### config.mk
export PLATFORM = asap7
export DESIGN_NAME = gpio_ctrl_flat
export DESIGN_NICKNAME = d
export VERILOG_FILES = /design/src/rtl/gpio_ctrl_if.sv /design/src/rtl/gpio_ctrl.sv /design/src/flat_wrapper.sv
export SDC_FILE = /design/constraint.sdc
export NUM_CORES = 1
export LEC_CHECK = 0
export BUFFER_PORTS_ARGS = -buffer_cell BUFx2_ASAP7_75t_R
export CAP_MARGIN = 20
export CORE_MARGIN = 3
export CORE_UTILIZATION = 35
export CORNER = BC
export DETAILED_ROUTE_END_ITERATION = 7
export HOLD_SLACK_MARGIN = 15.0
export PLACE_DENSITY_LB_ADDON = 0.1
export SLEW_MARGIN = 20
export SYNTH_ARGS = -nofsm -noshare
export SYNTH_HDL_FRONTEND = slang
export SYNTH_SLANG_ARGS = --single-unit
### constraint.sdc
# times in ps, capacitances in fF
create_clock -name clk -period 135 [get_ports clk]
set_input_delay 13.5 -clock clk [delete_from_list [all_inputs] [get_ports clk]]
set_output_delay 13.5 -clock clk [all_outputs]
set_load 0.5 [all_outputs]
### src/rtl/gpio_ctrl_if.sv
// gpio_ctrl_if: data-memory bus between the core (master) and the GPIO register block (slave).
interface gpio_ctrl_if #(
    parameter int XLEN   = 32,
    parameter int AWIDTH = 32
);
    logic [AWIDTH-1:0] addr;
    logic [XLEN-1:0]   wdata;
    logic [2:0]        we;
    logic [XLEN-1:0]   rdata;
    logic              hit;
    modport master (output addr, wdata, we, input rdata, hit);
    modport slave (input addr, wdata, we, output rdata, hit);
endinterface

### src/rtl/gpio_ctrl.sv
// gpio_ctrl: 8-bit GPIO register block (OUT/DIR/IN/EDGE/IRQ_MASK) on a 32-byte bus window.
// Define GPIO_IRQ_EN to build IRQ_MASK and irq; otherwise both are tied to 0.
module gpio_ctrl #(
    parameter int                XLEN      = 32,
    parameter int                AWIDTH    = 32,
    parameter logic [AWIDTH-1:0] BASE_ADDR = 32'h0000_8000
) (
    input  logic       clk,
    input  logic       rst,
    gpio_ctrl_if.slave bus,
    input  logic [7:0] gpio_in,
    output logic [7:0] gpio_out,
    output logic [7:0] gpio_oe,
    output logic       irq
);
    logic            sel, wr, hit_r;
    logic [2:0]      idx;
    logic [7:0]      out_r, dir_r, edge_r, mask_r, sync1, sync2, prev, rd_val, rise, clr;
    logic [XLEN-1:0] rdata_r;
    logic            unused_bits;

    assign sel         = bus.addr[AWIDTH-1:5] == BASE_ADDR[AWIDTH-1:5];
    assign idx         = bus.addr[4:2];
    assign wr          = sel && (bus.we == 3'b001 || bus.we == 3'b011 || bus.we == 3'b111);
    assign rise        = sync2 & ~prev;
    assign clr         = (wr && idx == 3'd3) ? bus.wdata[7:0] : 8'h00;
    assign unused_bits = ^{bus.addr[1:0], bus.wdata[XLEN-1:8]};
    assign gpio_out    = out_r & dir_r;
    assign gpio_oe     = dir_r;
    assign bus.rdata   = rdata_r;
    assign bus.hit     = hit_r;

    always_comb
        rd_val = idx == 3'd0 ? out_r  :
                 idx == 3'd1 ? dir_r  :
                 idx == 3'd2 ? sync2  :
                 idx == 3'd3 ? edge_r :
                 idx == 3'd4 ? mask_r : 8'h00;

    // A fresh edge is OR-ed in after the clear so it survives a coincident clear.
    always_ff @(posedge clk) begin
        if (rst) begin
            out_r   <= '0;
            dir_r   <= '0;
            edge_r  <= '0;
            sync1   <= '0;
            sync2   <= '0;
            prev    <= '0;
            rdata_r <= '0;
            hit_r   <= 1'b0;
        end else begin
            sync1   <= gpio_in;
            sync2   <= sync1;
            prev    <= sync2;
            edge_r  <= (edge_r & ~clr) | rise;
            if (wr && idx == 3'd0) out_r <= bus.wdata[7:0];
            if (wr && idx == 3'd1) dir_r <= bus.wdata[7:0];
            rdata_r <= sel ? {{(XLEN-8){1'b0}}, rd_val} : '0;
            hit_r   <= sel;
        end
    end

`ifdef GPIO_IRQ_EN
    logic irq_r;
    always_ff @(posedge clk) begin
        if (rst) begin
            mask_r <= '0;
            irq_r  <= 1'b0;
        end else begin
            if (wr && idx == 3'd4) mask_r <= bus.wdata[7:0];
            irq_r <= |(edge_r & mask_r);
        end
    end
    assign irq = irq_r;
`else
    assign mask_r = 8'h00;
    assign irq    = 1'b0;
`endif
endmodule
### src/flat_wrapper.sv
// flat-port wrapper written by rule: the top's interface ports become plain ports
module gpio_ctrl_flat 
#(
    parameter int                XLEN      = 32,
    parameter int                AWIDTH    = 32,
    parameter logic [AWIDTH-1:0] BASE_ADDR = 32'h0000_8000
)
  (clk, rst, gpio_in, gpio_out, gpio_oe, irq, bus_addr, bus_wdata, bus_we, bus_rdata, bus_hit);
  gpio_ctrl_if #(.XLEN(XLEN), .AWIDTH(AWIDTH)) bus_i ();
  input  logic clk;
  input  logic rst;
  input  logic [7:0] gpio_in;
  output logic [7:0] gpio_out;
  output logic [7:0] gpio_oe;
  output logic irq;
  input wire logic [$bits(bus_i.addr)-1:0] bus_addr;
  input wire logic [$bits(bus_i.wdata)-1:0] bus_wdata;
  input wire logic [$bits(bus_i.we)-1:0] bus_we;
  output wire logic [$bits(bus_i.rdata)-1:0] bus_rdata;
  output wire logic [$bits(bus_i.hit)-1:0] bus_hit;
  assign bus_i.addr = bus_addr;
  assign bus_i.wdata = bus_wdata;
  assign bus_i.we = bus_we;
  assign bus_rdata = bus_i.rdata;
  assign bus_hit = bus_i.hit;
  gpio_ctrl #(.XLEN(XLEN), .AWIDTH(AWIDTH), .BASE_ADDR(BASE_ADDR)) u_core (.clk(clk), .rst(rst), .bus(bus_i), .gpio_in(gpio_in), .gpio_out(gpio_out), .gpio_oe(gpio_oe), .irq(irq));
endmodule
== Word level (Yosys, flattened, before mapping) ==
Cells that the tools add are included.
Operators by class
  add/sub/neg operators: 0
  $mul: 0
  divide/modulo/power cells: 0
  magnitude comparators: 0
  eq/ne operators: 7
  shifts and indexed selects: 0
  muxes and demuxes: 5
  bitwise operators: 7
  reductions and logical operators: 8
Operator list (count)
  8-bit 2-to-1 mux: 5
  27-bit by 11-bit equality test with 1-bit output (second input constant): 1
  8-bit AND: 3
  8-bit NOT: 2
  3-bit by 2-bit equality test with 1-bit output (second input constant): 3
  8-bit OR: 1
  3-bit by 1-bit equality test with 1-bit output (second input constant): 2
  1-bit logical AND: 4
  3-bit equality test (second input constant): 1
  3-bit logical NOT: 1
  1-bit logical OR: 2
  2-bit OR reduction: 1
  1-bit NOT: 1
Word-level totals
  register bits: 81
  bits in latches: 0
  memory bits (writable): 0
  ROM bits: 0
  input bits: 77
  output and inout port bits: 50
  word-level logic and storage cells: 36
  memories kept: 0

== Depth between registers and ports, before layout ==
Gate-level depths: netlist of run 1.
  depth in word-level cells: 9
  depth in mapped cells: 7
  depth with buffers taken out: 5

== Worst setup path before layout of run 1 ==
No wires, ideal clock.
  path type: input -> register
  start point: in bus_addr[21]
  end point: reg u_core.dir_r[0] (netlist: u_core.gpio_oe[0])
  library setup time: 15.0 ps
  arrival time: 139.2 ps
  required time: 120.0 ps
  path slack: -19.2 ps
  stages on the path: 7
  path buffers: 2
  cell sequence: OR4x1 > NOR2x1 > AND4x1 > BUFx6f > BUFx6f > AND4x1 > AO21x2
Between the ends
  cells in the longest elaborated chain, start to end: 3
RTL lines
  start: declaration: RTL line flat_wrapper.sv:16  | input wire logic [$bits(bus_i.addr)-1:0] bus_addr;
  27-bit by 11-bit equality test with 1-bit output: RTL line gpio_ctrl.sv:22  | assign sel = bus.addr[AWIDTH-1:5] == BASE_ADDR[AWIDTH-1:5];
  1-bit logical AND: RTL line gpio_ctrl.sv:24  | assign wr = sel && (bus.we == 3'b001 || bus.we == 3'b011 || bus.we == 3'b111);
  1-bit logical AND: RTL line gpio_ctrl.sv:57  | if (wr && idx == 3'd1) dir_r <= bus.wdata[7:0];
  end signal: assignment: RTL line gpio_ctrl.sv:57
  end: declaration: RTL line gpio_ctrl.sv:18  | logic [7:0] out_r, dir_r, edge_r, mask_r, sync1, sync2, prev, rd_val, rise, clr;
Every way passes these cells.
A chain may end at the register's enable or synchronous reset.

== Worst setup path after layout of run 1 ==
  start point: reg u_core.dir_r[7] (netlist: u_core.gpio_oe[7])
  end point: out gpio_out[7]
Between the ends
  cells in the longest elaborated chain, start to end: 1
RTL lines
  8-bit AND: RTL line gpio_ctrl.sv:28  | assign gpio_out = out_r & dir_r;
  end: declaration: RTL line flat_wrapper.sv:13  | output logic [7:0] gpio_out;
Every way passes these cells.

==> key figures, run 1 <==
Run status
  – Status: finished, final reports clean

Logic synthesis
  – Post-synthesis cell type with the largest combined area: DFFHQNx1
  – Yosys reg bits: 57
  – Seq/Total Area, Yosys: 44.2%
  – Library cells used by synthesis: 22
  – Mapped Area: 37.6 um^2
  – Area share of the largest cell type after synthesis: 44.2%
  – Synth Warn #: 1
  – Syn avg cell area: 0.132 um^2
  – Synthesized instance count: 285
  – Synth area leaders: DFFHQNx1 44%, NOR2x1 12%, BUFx2 7.9%, OAI22x1 6.2%, AND4x1 4.9%

Setup path
  – Critical Path Max Stage Delay: 50 ps
  – Critical Path AT: 120 ps
  – Worst r2r src: u_core.gpio_oe[7]$_SDFFE_PP0P_
  – Critical path type: register to output port
  – Crit-path slowest cell: DFFHQNx2
  – CP Launch Type: register
  – Critical path buffers and inverters: 1
  – Instance count on the critical path: 2
  – Critical Path RT: 122 ps
  – Ordered cell list for the critical path: NOR2x1 -> BUFx3
  – Crit-path leading delay family: flip-flops
  – CP endpoint kind: output port
  – Crit path from: u_core.gpio_oe[7]$_SDFFE_PP0P_
  – R2R depth: 3
  – Crit Path Max Fanout: 3

Placement
  – Post-DP HPWL: 767 um
  – I/O Buffers: 75
  – Placed Cells: 428
  – Pre-CTS WS: -35.6 ps
  – Routability cong.: 0.555
  – Placed Instance Area: 44.7 um^2

Min path
  – Min-Delay Startpoint: bus_wdata[1]
  – Hold Path Class: input pin to register
  – Hold path cells: 5

Route
  – M3 routed WL: 419 um
  – Wirelength, routed: 1030 um
  – Via count: 2925
  – DR iter-0 viols: 32
  – DRT M2 WL: 335 um
  – Wire length on M4: 105 um
  – Pre-antenna DRT Iters: 6
  – Number of vias per cell: 5.60
  – WL/cell: 1.98 um
  – DRC: 0
  – Post-route ant nets: 0

Die
  – Starting density of the core: 36.5%
  – Die width: 16.4 um
  – # rows: 37
  – I/O Pins: 127
  – Die height: 16.4 um
  – Core area: 103 um^2
  – Die area: 268 um^2

STA
  – Fin. max-slew vios: 0
  – Clock skew: 3.32 ps
  – Slew @ Worst Pin: 74.8 ps
  – Max Fclk: 7510 MHz
  – Rel. slew slack: 76.6%
  – Final period util: 98.6%
  – Post-route minimum period: 133 ps
  – Minimum hold slack: 18.2 ps
  – RSZ-0062 raised after global routing: true
  – Final setup fails: 0
  – Post-route setup slack: 1.83 ps
  – Final hold vios: 0

Clocking
  – Clock buffer depth: 2
  – Htree depth: 3
  – Clk sinks: 57
  – Clock-pin slew on the worst setup and hold paths: 21 ps
  – CTS tree: built
  – CTS Root Cell: BUFx2
  – Clock Latency Late Sink: 44 ps
  – Num CTS Buffers: 9

Global routing
  – First-pass GRT wire length: 1530 um
  – Largest net degree at the start of global routing: 41
  – GRT Total Usage: 4.69%
  – Remaining Overflow, GRT: 0
  – Number of global-route vias before repair: 2948

Cells and area
  – Diode count: 0
  – Multi-input combinational cell area: 16.1 um^2
  – Nets: 522
  – Post-route insts no fill: 522
  – Commonest non-fill, non-tap cells in the layout: 137 x BUFx2, 53 x NOR2x1, 52 x DFFHQNx1
  – Fillers: 592
  – Leading cell type in the layout, fill and taps excluded: BUFx2
  – Final instance area: 52.5 um^2
  – Register area: 16.7 um^2
  – Area growth, synth to finish: 39.6%
  – Layout cell share with drive strength beyond 1: 48.9%

Power and ir drop
  – Pwr Total: 1.29 mW
  – Worst VDD drop: 0.00826 V
  – Pleak: 33.4 nW
  – Power per cell area: 24600 mW/mm^2

Run
  – MaxCap Viol Count: 0
==> kinds of logic (layout without fill, tap and decap cells) <==
kind of cell / Yosys count / count (layout) / share of synthesized area (%)
AND/OR/NAND/NOR: 103 / 103 / 27.4
AO/OA/AOI/OAI: 49 / 49 / 15.3
buffers and inverters: 75 / 214 / 13.0
other: 1 / 25 / 0.116
flip-flops: 57 / 57 / 44.2
==> routing by layer <==
layer | GRT usage [%] | part of all wire [%] | vias to the layer above
M1 | - | - | 1220
M2 | 7.87 | 32 | 1466
M3 | 8.16 | 41 | 161
M4 | 2.99 | 10 | 78
M5 | 4.43 | 16 | 0
M6 | 0 | 0 | 0
M7 | 0 | 0 | -
==> cell type report <==
| type | count | area share (%) |
|---|---|---|
| sequential | 57 | 31.8 |
| inverter | 31 | 2.58 |
| timing repair buffer | 169 | 25.9 |
| tie | 25 | 2.08 |
| tap | 74 | 4.11 |
| multi-input combinational | 152 | 30.6 |
| clock inverter | 1 | 0.139 |
| clock buffer | 13 | 2.80 |
==> worst reg2reg max path, stage by stage (launching register included) <==
cell and delay [ps]:
DFFHQNx2 50, BUFx3 20, OAI22x1 8, OA21x2 20
==> timing repair <==
item / in CTS / in global routing
gates resized for setup: 6 / 8
endpoints found under the setup margin: 12 / 9
endpoints found under the hold margin: 49 / 2
setup buffers: 14 / 4
pin swaps: 1 / 1
hold buffers: 60 / 2
==> Yosys cell counts (all sizes together) <==
cell	number
OA211	1
AO32	8
OR3	4
AO21	16
OA21	8
NOR3	1
AND3	3
NAND3	8
BUF	44
INV	31
OAI22	16
DFFHQN	57
NOR2	53
AND5	1
OR4	4
NAND2	2
AND2	9
AND4	18
TIELO	1
==> path summary, 6_finish.rpt <==
kind	endpoint	slack, ps
max	gpio_out[7]	2
min	u_core.out_r[1]$_SDFFE_PP0P_	18
max reg2reg	u_core.bus.rdata[7]$_SDFF_PP0_	30
min reg2reg	u_core.sync2[4]$_SDFF_PP0_	31
==> registers in the layout, summed over array words and instances (netlist names) <==
name and count:
u_core.bus.rdata 8, u_core.edge_r 8, u_core.gpio_oe 8, u_core.out_r 8, u_core.prev 8, u_core.sync1 8, u_core.sync2 8, u_core.bus.hit 1
==> metrics by stage <==
stage                     util [%]  TNS [ps]
after global placement        43.4      -720
final                         51.0         0
after CTS                     50.4    -0.850
after global routing          51.0     -14.5
after detailed placement      43.4      -724
after floorplan                  -      -308
==> where the power goes <==
| group | internal [mW] | leakage (nW) | switching [mW] | total (mW) |
|---|---|---|---|---|
| Combinational | 0.0785 | 22.7 | 0.0699 | 0.148 |
| Clock | 0.258 | 1.21 | 0.226 | 0.485 |
| Sequential | 0.648 | 9.55 | 0.0118 | 0.660 |
| Total | 0.985 | 33.4 | 0.308 | 1.29 |
Note: power is estimated with default switching activity, not from simulation.
==> inputs of run 2 (changes only) <==
==> constraint.sdc (replaced) <==
# times in ps, capacitances in fF
create_clock -name clk -period 135 [get_ports clk]
set_input_delay 20.25 -clock clk [delete_from_list [all_inputs] [get_ports clk]]
set_output_delay 20.25 -clock clk [all_outputs]
set_load 0.5 [all_outputs]
==> run 2 against run 1 <==
  * The run now ends with setup timing unresolved
  * Final cell count shrank 3.4%
  * Clock power down 25%
  * Clock skew decreased by 0.45 ps
  * Largest cell class unchanged
==> key figures, run 2 (same netlist as run 1, synthesis figures left out) <==
Die
  – # rows: 37
  – Starting density of the core: 36.5%
  – I/O Pins: 127
  – Die width: 16.4 um
  – Die area: 268 um^2
  – Die height: 16.4 um
  – Core area: 103 um^2

Run
  – MaxCap Viol Count: 0

Setup path
  – Critical path buffers and inverters: 1
  – CP Launch Type: register
  – Crit-path leading delay family: flip-flops
  – Critical Path AT: 120 ps
  – Ordered cell list for the critical path: NOR2x1 -> BUFx3
  – Critical Path RT: 115 ps
  – Critical Path Max Stage Delay: 50 ps
  – Crit-path slowest cell: DFFHQNx2
  – Crit Path Max Fanout: 3
  – Critical path type: register to output port
  – CP endpoint kind: output port

Clocking
  – Num CTS Buffers: 9
  – Clock Latency Late Sink: 44 ps
  – Htree depth: 3
  – CTS tree: built
  – Clock-pin slew on the worst setup and hold paths: 20 ps
  – Clk sinks: 57
  – Clock buffer depth: 2
  – CTS Root Cell: BUFx2

Global routing
  – GRT Total Usage: 4.62%
  – Gr busiest metal: M2
  – Remaining Overflow, GRT: 0
  – M4 Use GR: 2.77%
  – First-pass GRT wire length: 1520 um
  – Grt M2 use: 8.14%
  – Number of global-route vias before repair: 2836
  – Largest net degree at the start of global routing: 41
  – Grt M3 use: 7.99%

Route
  – Pre-antenna DRT Iters: 3
  – Wirelength, routed: 1010 um
  – Via count: 2871
  – Number of vias per cell: 5.70
  – DR iter-0 viols: 67
  – Post-route ant nets: 0
  – WL/cell: 2.01 um
  – DRC: 0

STA
  – Slew @ Worst Pin: 79.5 ps
  – Post-route minimum period: 140 ps
  – Post-route setup slack: -4.93 ps
  – Max Fclk: 7150 MHz
  – Fin. max-slew vios: 0
  – Final setup fails: 5
  – Rel. slew slack: 75.2%
  – Clock skew: 2.87 ps
  – Final period util: 104%
  – RSZ-0062 raised after global routing: true
  – Final hold vios: 0

Min path
  – Hold Path Class: input pin to register

Cells and area
  – Commonest non-fill, non-tap cells in the layout: 115 x BUFx2, 53 x NOR2x1, 53 x DFFHQNx1
  – Fillers: 559
  – Post-route insts no fill: 504
  – Layout cell share with drive strength beyond 1: 47.2%
  – Leading cell type in the layout, fill and taps excluded: BUFx2
  – Area growth, synth to finish: 35.4%
  – Nets: 505
  – Diode count: 0

Placement
  – Routability cong.: 0.543
  – Post-DP HPWL: 778 um
  – Placed Cells: 428
  – Pre-CTS WS: -44.1 ps
  – I/O Buffers: 75

Power and ir drop
  – Worst VDD drop: 0.00811 V
  – Pleak: 31.7 nW
  – Power per cell area: 23000 mW/mm^2

Run status
  – Status: complete, but fails checks
  – Failing checks: setup timing
==> run 2: metrics by stage <==
stage               total power, mW  utilization, %  setup TNS (ps)  hold slack [ps]  instance area (um^2)
finish                         1.17            49.4           -10.7             18.4                  50.9
detailed placement            0.799            43.4            -949             33.1                  44.7
global placement              0.799            43.4            -931             32.9                  44.7
global route                   1.21            49.4           -80.7             16.4                  50.9
floorplan                     0.762               -            -470             22.4                  38.7
CTS                            1.18            49.2           -16.9             15.1                  50.7
==> run 2: final timing paths <==
check                                 startpoint                        endpoint  slack (ps)  depth (start not counted)
setup / recovery  u_core.gpio_oe[7]$_SDFFE_PP0P_                     gpio_out[7]          -5                          2
hold / removal                      bus_wdata[4]     u_core.edge_r[4]$_SDFF_PP0_          18                          5
setup reg to reg  u_core.gpio_oe[7]$_SDFFE_PP0P_  u_core.bus.rdata[7]$_SDFF_PP0_          29                          3
hold reg to reg       u_core.sync1[1]$_SDFF_PP0_      u_core.sync2[1]$_SDFF_PP0_          30                          1
==> run 2: metal layers <==
metal,share of wire (%),up-vias,wire [um]
M7,0,-,0
M6,0,0,0
M1,-,1185,-
M2,33,1448,336
M5,16,0,159
M3,41,165,414
M4,10,73,102
==> run 2: final cells by class <==
cell class	instances	area (um^2)	share of cell area (%)
sequential	57	16.7	32.8
clock buffer	13	1.08	2.12
tie	25	1.09	2.15
inverter	31	1.40	2.75
timing repair buffer	152	12.5	24.5
multi-input combinational	152	16.1	31.5
tap	74	2.16	4.24
==> run 2: tightest hold or removal path: stages <==
cell and delay (ps):
BUFx2 10, BUFx2 11, BUFx2 14, NAND3x1 6, AO32x1 14
==> run 2: power breakdown <==
group	internal, mW	total [mW]	switching, mW
registers	0.649	0.661	0.0119
logic	0.0762	0.145	0.0689
clock network	0.150	0.365	0.214
==> run 2: what timing repair did <==
item                                   in CTS  in global routing
hold buffers                               45                  1
endpoints found under the hold margin      48                  1
setup buffers                              17                  0
gates resized for setup                    13                  9
setup endpoints to repair                  16                 16
==> inputs of run 3 (changes only) <==
==> constraint.sdc (replaced) <==
# times in ps, capacitances in fF
create_clock -name clk -period 135 [get_ports clk]
set_input_delay 33.75 -clock clk [delete_from_list [all_inputs] [get_ports clk]]
set_output_delay 33.75 -clock clk [all_outputs]
set_load 0.5 [all_outputs]
==> run 3 against run 2 <==
  * Utilization up 1.3 points
  * Register-to-register slack about the same
  * Die area unchanged
  * Flip-flop and latch count unchanged
  * Clock-buffer cell count up 2
  * Non-clock buffer count down 14
  * Routed wire length up 1.7%
  * The flow still finishes with violations (setup timing)
  * Critical path depth unchanged
  * Critical endpoint is now gpio_out[2]
  * Highest routed layer unchanged
  * Setup slack worse by 14 ps
==> key figures, run 3 (same netlist as run 1, synthesis figures left out) <==
Run status
  – Status: complete, but fails checks
  – Failing checks: setup timing

STA
  – Final setup fails: 39
  – Fin. max-slew vios: 0
  – Final hold vios: 0
  – Clock skew: 3.70 ps
  – RSZ-0062 raised after global routing: true
  – Post-route minimum period: 154 ps
  – Rel. slew slack: 87.4%
  – Post-route setup slack: -18.7 ps
  – Slew @ Worst Pin: 40.2 ps
  – Final period util: 114%
  – Max Fclk: 6500 MHz

Route
  – Pre-antenna DRT Iters: 4
  – Via count: 2793
  – Wirelength, routed: 1030 um
  – Post-route ant nets: 0
  – WL/cell: 2.09 um
  – DR iter-0 viols: 62
  – DRC: 0
  – Number of vias per cell: 5.67

Die
  – Starting density of the core: 36.5%
  – Die width: 16.4 um
  – Die height: 16.4 um
  – Core area: 103 um^2
  – I/O Pins: 127
  – Die area: 268 um^2
  – # rows: 37

Cells and area
  – Nets: 491
  – Layout cell share with drive strength beyond 1: 46.3%
  – Leading cell type in the layout, fill and taps excluded: BUFx2
  – Fillers: 574
  – Post-route insts no fill: 493
  – Area growth, synth to finish: 39.1%
  – Diode count: 0
  – Commonest non-fill, non-tap cells in the layout: 70 x BUFx2, 53 x DFFHQNx1, 52 x BUFx3

Clocking
  – Clk sinks: 57
  – Clock Latency Late Sink: 45 ps
  – Clock buffer depth: 2
  – Clock-pin slew on the worst setup and hold paths: 24 ps
  – CTS Root Cell: BUFx2
  – CTS tree: built
  – Htree depth: 3
  – Num CTS Buffers: 9

Setup path
  – CP Launch Type: register
  – Ordered cell list for the critical path: NOR2x1 -> BUFx3
  – Crit-path slowest cell: DFFHQNx2
  – Critical Path RT: 101 ps
  – Crit-path leading delay family: flip-flops
  – Critical Path Max Stage Delay: 51 ps
  – Crit Path Max Fanout: 4
  – Critical path type: register to output port
  – Critical Path AT: 120 ps
  – CP endpoint kind: output port
  – Critical path buffers and inverters: 1

Global routing
  – GRT Total Usage: 4.53%
  – Remaining Overflow, GRT: 0
  – Number of global-route vias before repair: 2810
  – Largest net degree at the start of global routing: 20
  – First-pass GRT wire length: 1480 um

Power and ir drop
  – Pleak: 34.2 nW
  – Power per cell area: 27600 mW/mm^2
  – Pwr Total: 1.44 mW
  – Worst VDD drop: 0.0105 V

Placement
  – I/O Buffers: 75
  – Pre-CTS WS: -58.4 ps
  – Post-DP HPWL: 785 um
  – Routability cong.: 0.542
  – Placed Cells: 433

Min path
  – Hold Path Class: input pin to register

Run
  – MaxCap Viol Count: 0
## run 3: cell types whose count changed in the layout (fill, tap and decap cells not counted), moves of 2 or more
cell,before,now
BUFx3,35,52
BUFx6f,12,19
INVx2,3,1
INVx3,0,2
BUFx4f,3,8
BUFx24,0,2
NOR2x1,53,51
BUFx2,115,70
NOR2x2,0,2
## run 3: cell type report
class | count | area [um^2] | area share [%]
multi-input combinational | 152 | 16.2 | 30.9
clock buffer | 15 | 2.11 | 4.04
inverter | 31 | 1.40 | 2.68
tie | 25 | 1.09 | 2.09
tap | 74 | 2.16 | 4.12
timing repair buffer | 138 | 12.6 | 24.1
clock inverter | 1 | 0.0729 | 0.139
sequential | 57 | 16.7 | 31.9
## run 3: worst paths after layout
path / startpoint / to / slack [ps] / depth (start not counted)
hold reg to reg: u_core.sync1[4]$_SDFF_PP0_ / u_core.sync2[4]$_SDFF_PP0_ / 31 / 1
setup reg to reg: u_core.gpio_oe[7]$_SDFFE_PP0P_ / u_core.bus.rdata[7]$_SDFF_PP0_ / 30 / 3
hold / removal: bus_wdata[2] / u_core.edge_r[2]$_SDFF_PP0_ / 20 / 4
setup / recovery: u_core.gpio_oe[2]$_SDFFE_PP0P_ / gpio_out[2] / -19 / 2
## run 3: through the flow
| stage | TNS [ps] | cell area, um^2 | util (%) | hold WS, ps |
|---|---|---|---|---|
| after floorplan | -837 | 38.7 | - | 32.8 |
| after global placement | -1404 | 45.1 | 43.8 | 32.7 |
| after detailed placement | -1423 | 45.1 | 43.8 | 32.8 |
| after CTS | -284 | 51.0 | 49.5 | 19.1 |
| after global routing | -410 | 52.3 | 50.8 | 18.1 |
| final | -266 | 52.3 | 50.8 | 19.5 |
## run 3: where the power goes
group / internal [mW] / leakage (nW) / switching (mW) / total (mW)
combinational: 0.0770 / 22.9 / 0.0678 / 0.145
sequential: 0.648 / 9.50 / 0.0118 / 0.659
clock: 0.390 / 1.84 / 0.250 / 0.640
## run 3: repair_timing
action / CTS / global route
gates cloned: 2 / 1
setup endpoints to repair: 38 / 40
pin swaps: 3 / 17
hold endpoints to repair: 29 / 0
setup buffers: 14 / 3
hold buffers: 24 / 0
resized for setup: 34 / 37
## run 3: worst register-to-register path: stages, from the launching register on
cell and delay, ps:
DFFHQNx2 51, BUFx3 19, OAI22x1 9, OA21x2 18
## run 3: metal layers
layer  wire, um  up-vias  share of wire (%)  global-route usage, %
M7            0        -                  0                      0
M3          423      158                 41                   7.89
M6            0        0                  0                      0
M5          158        0                 15                   4.24
M4          110       74                 11                   2.75
M2          338     1401                 33                   7.75
M1            -     1160                  -                      -
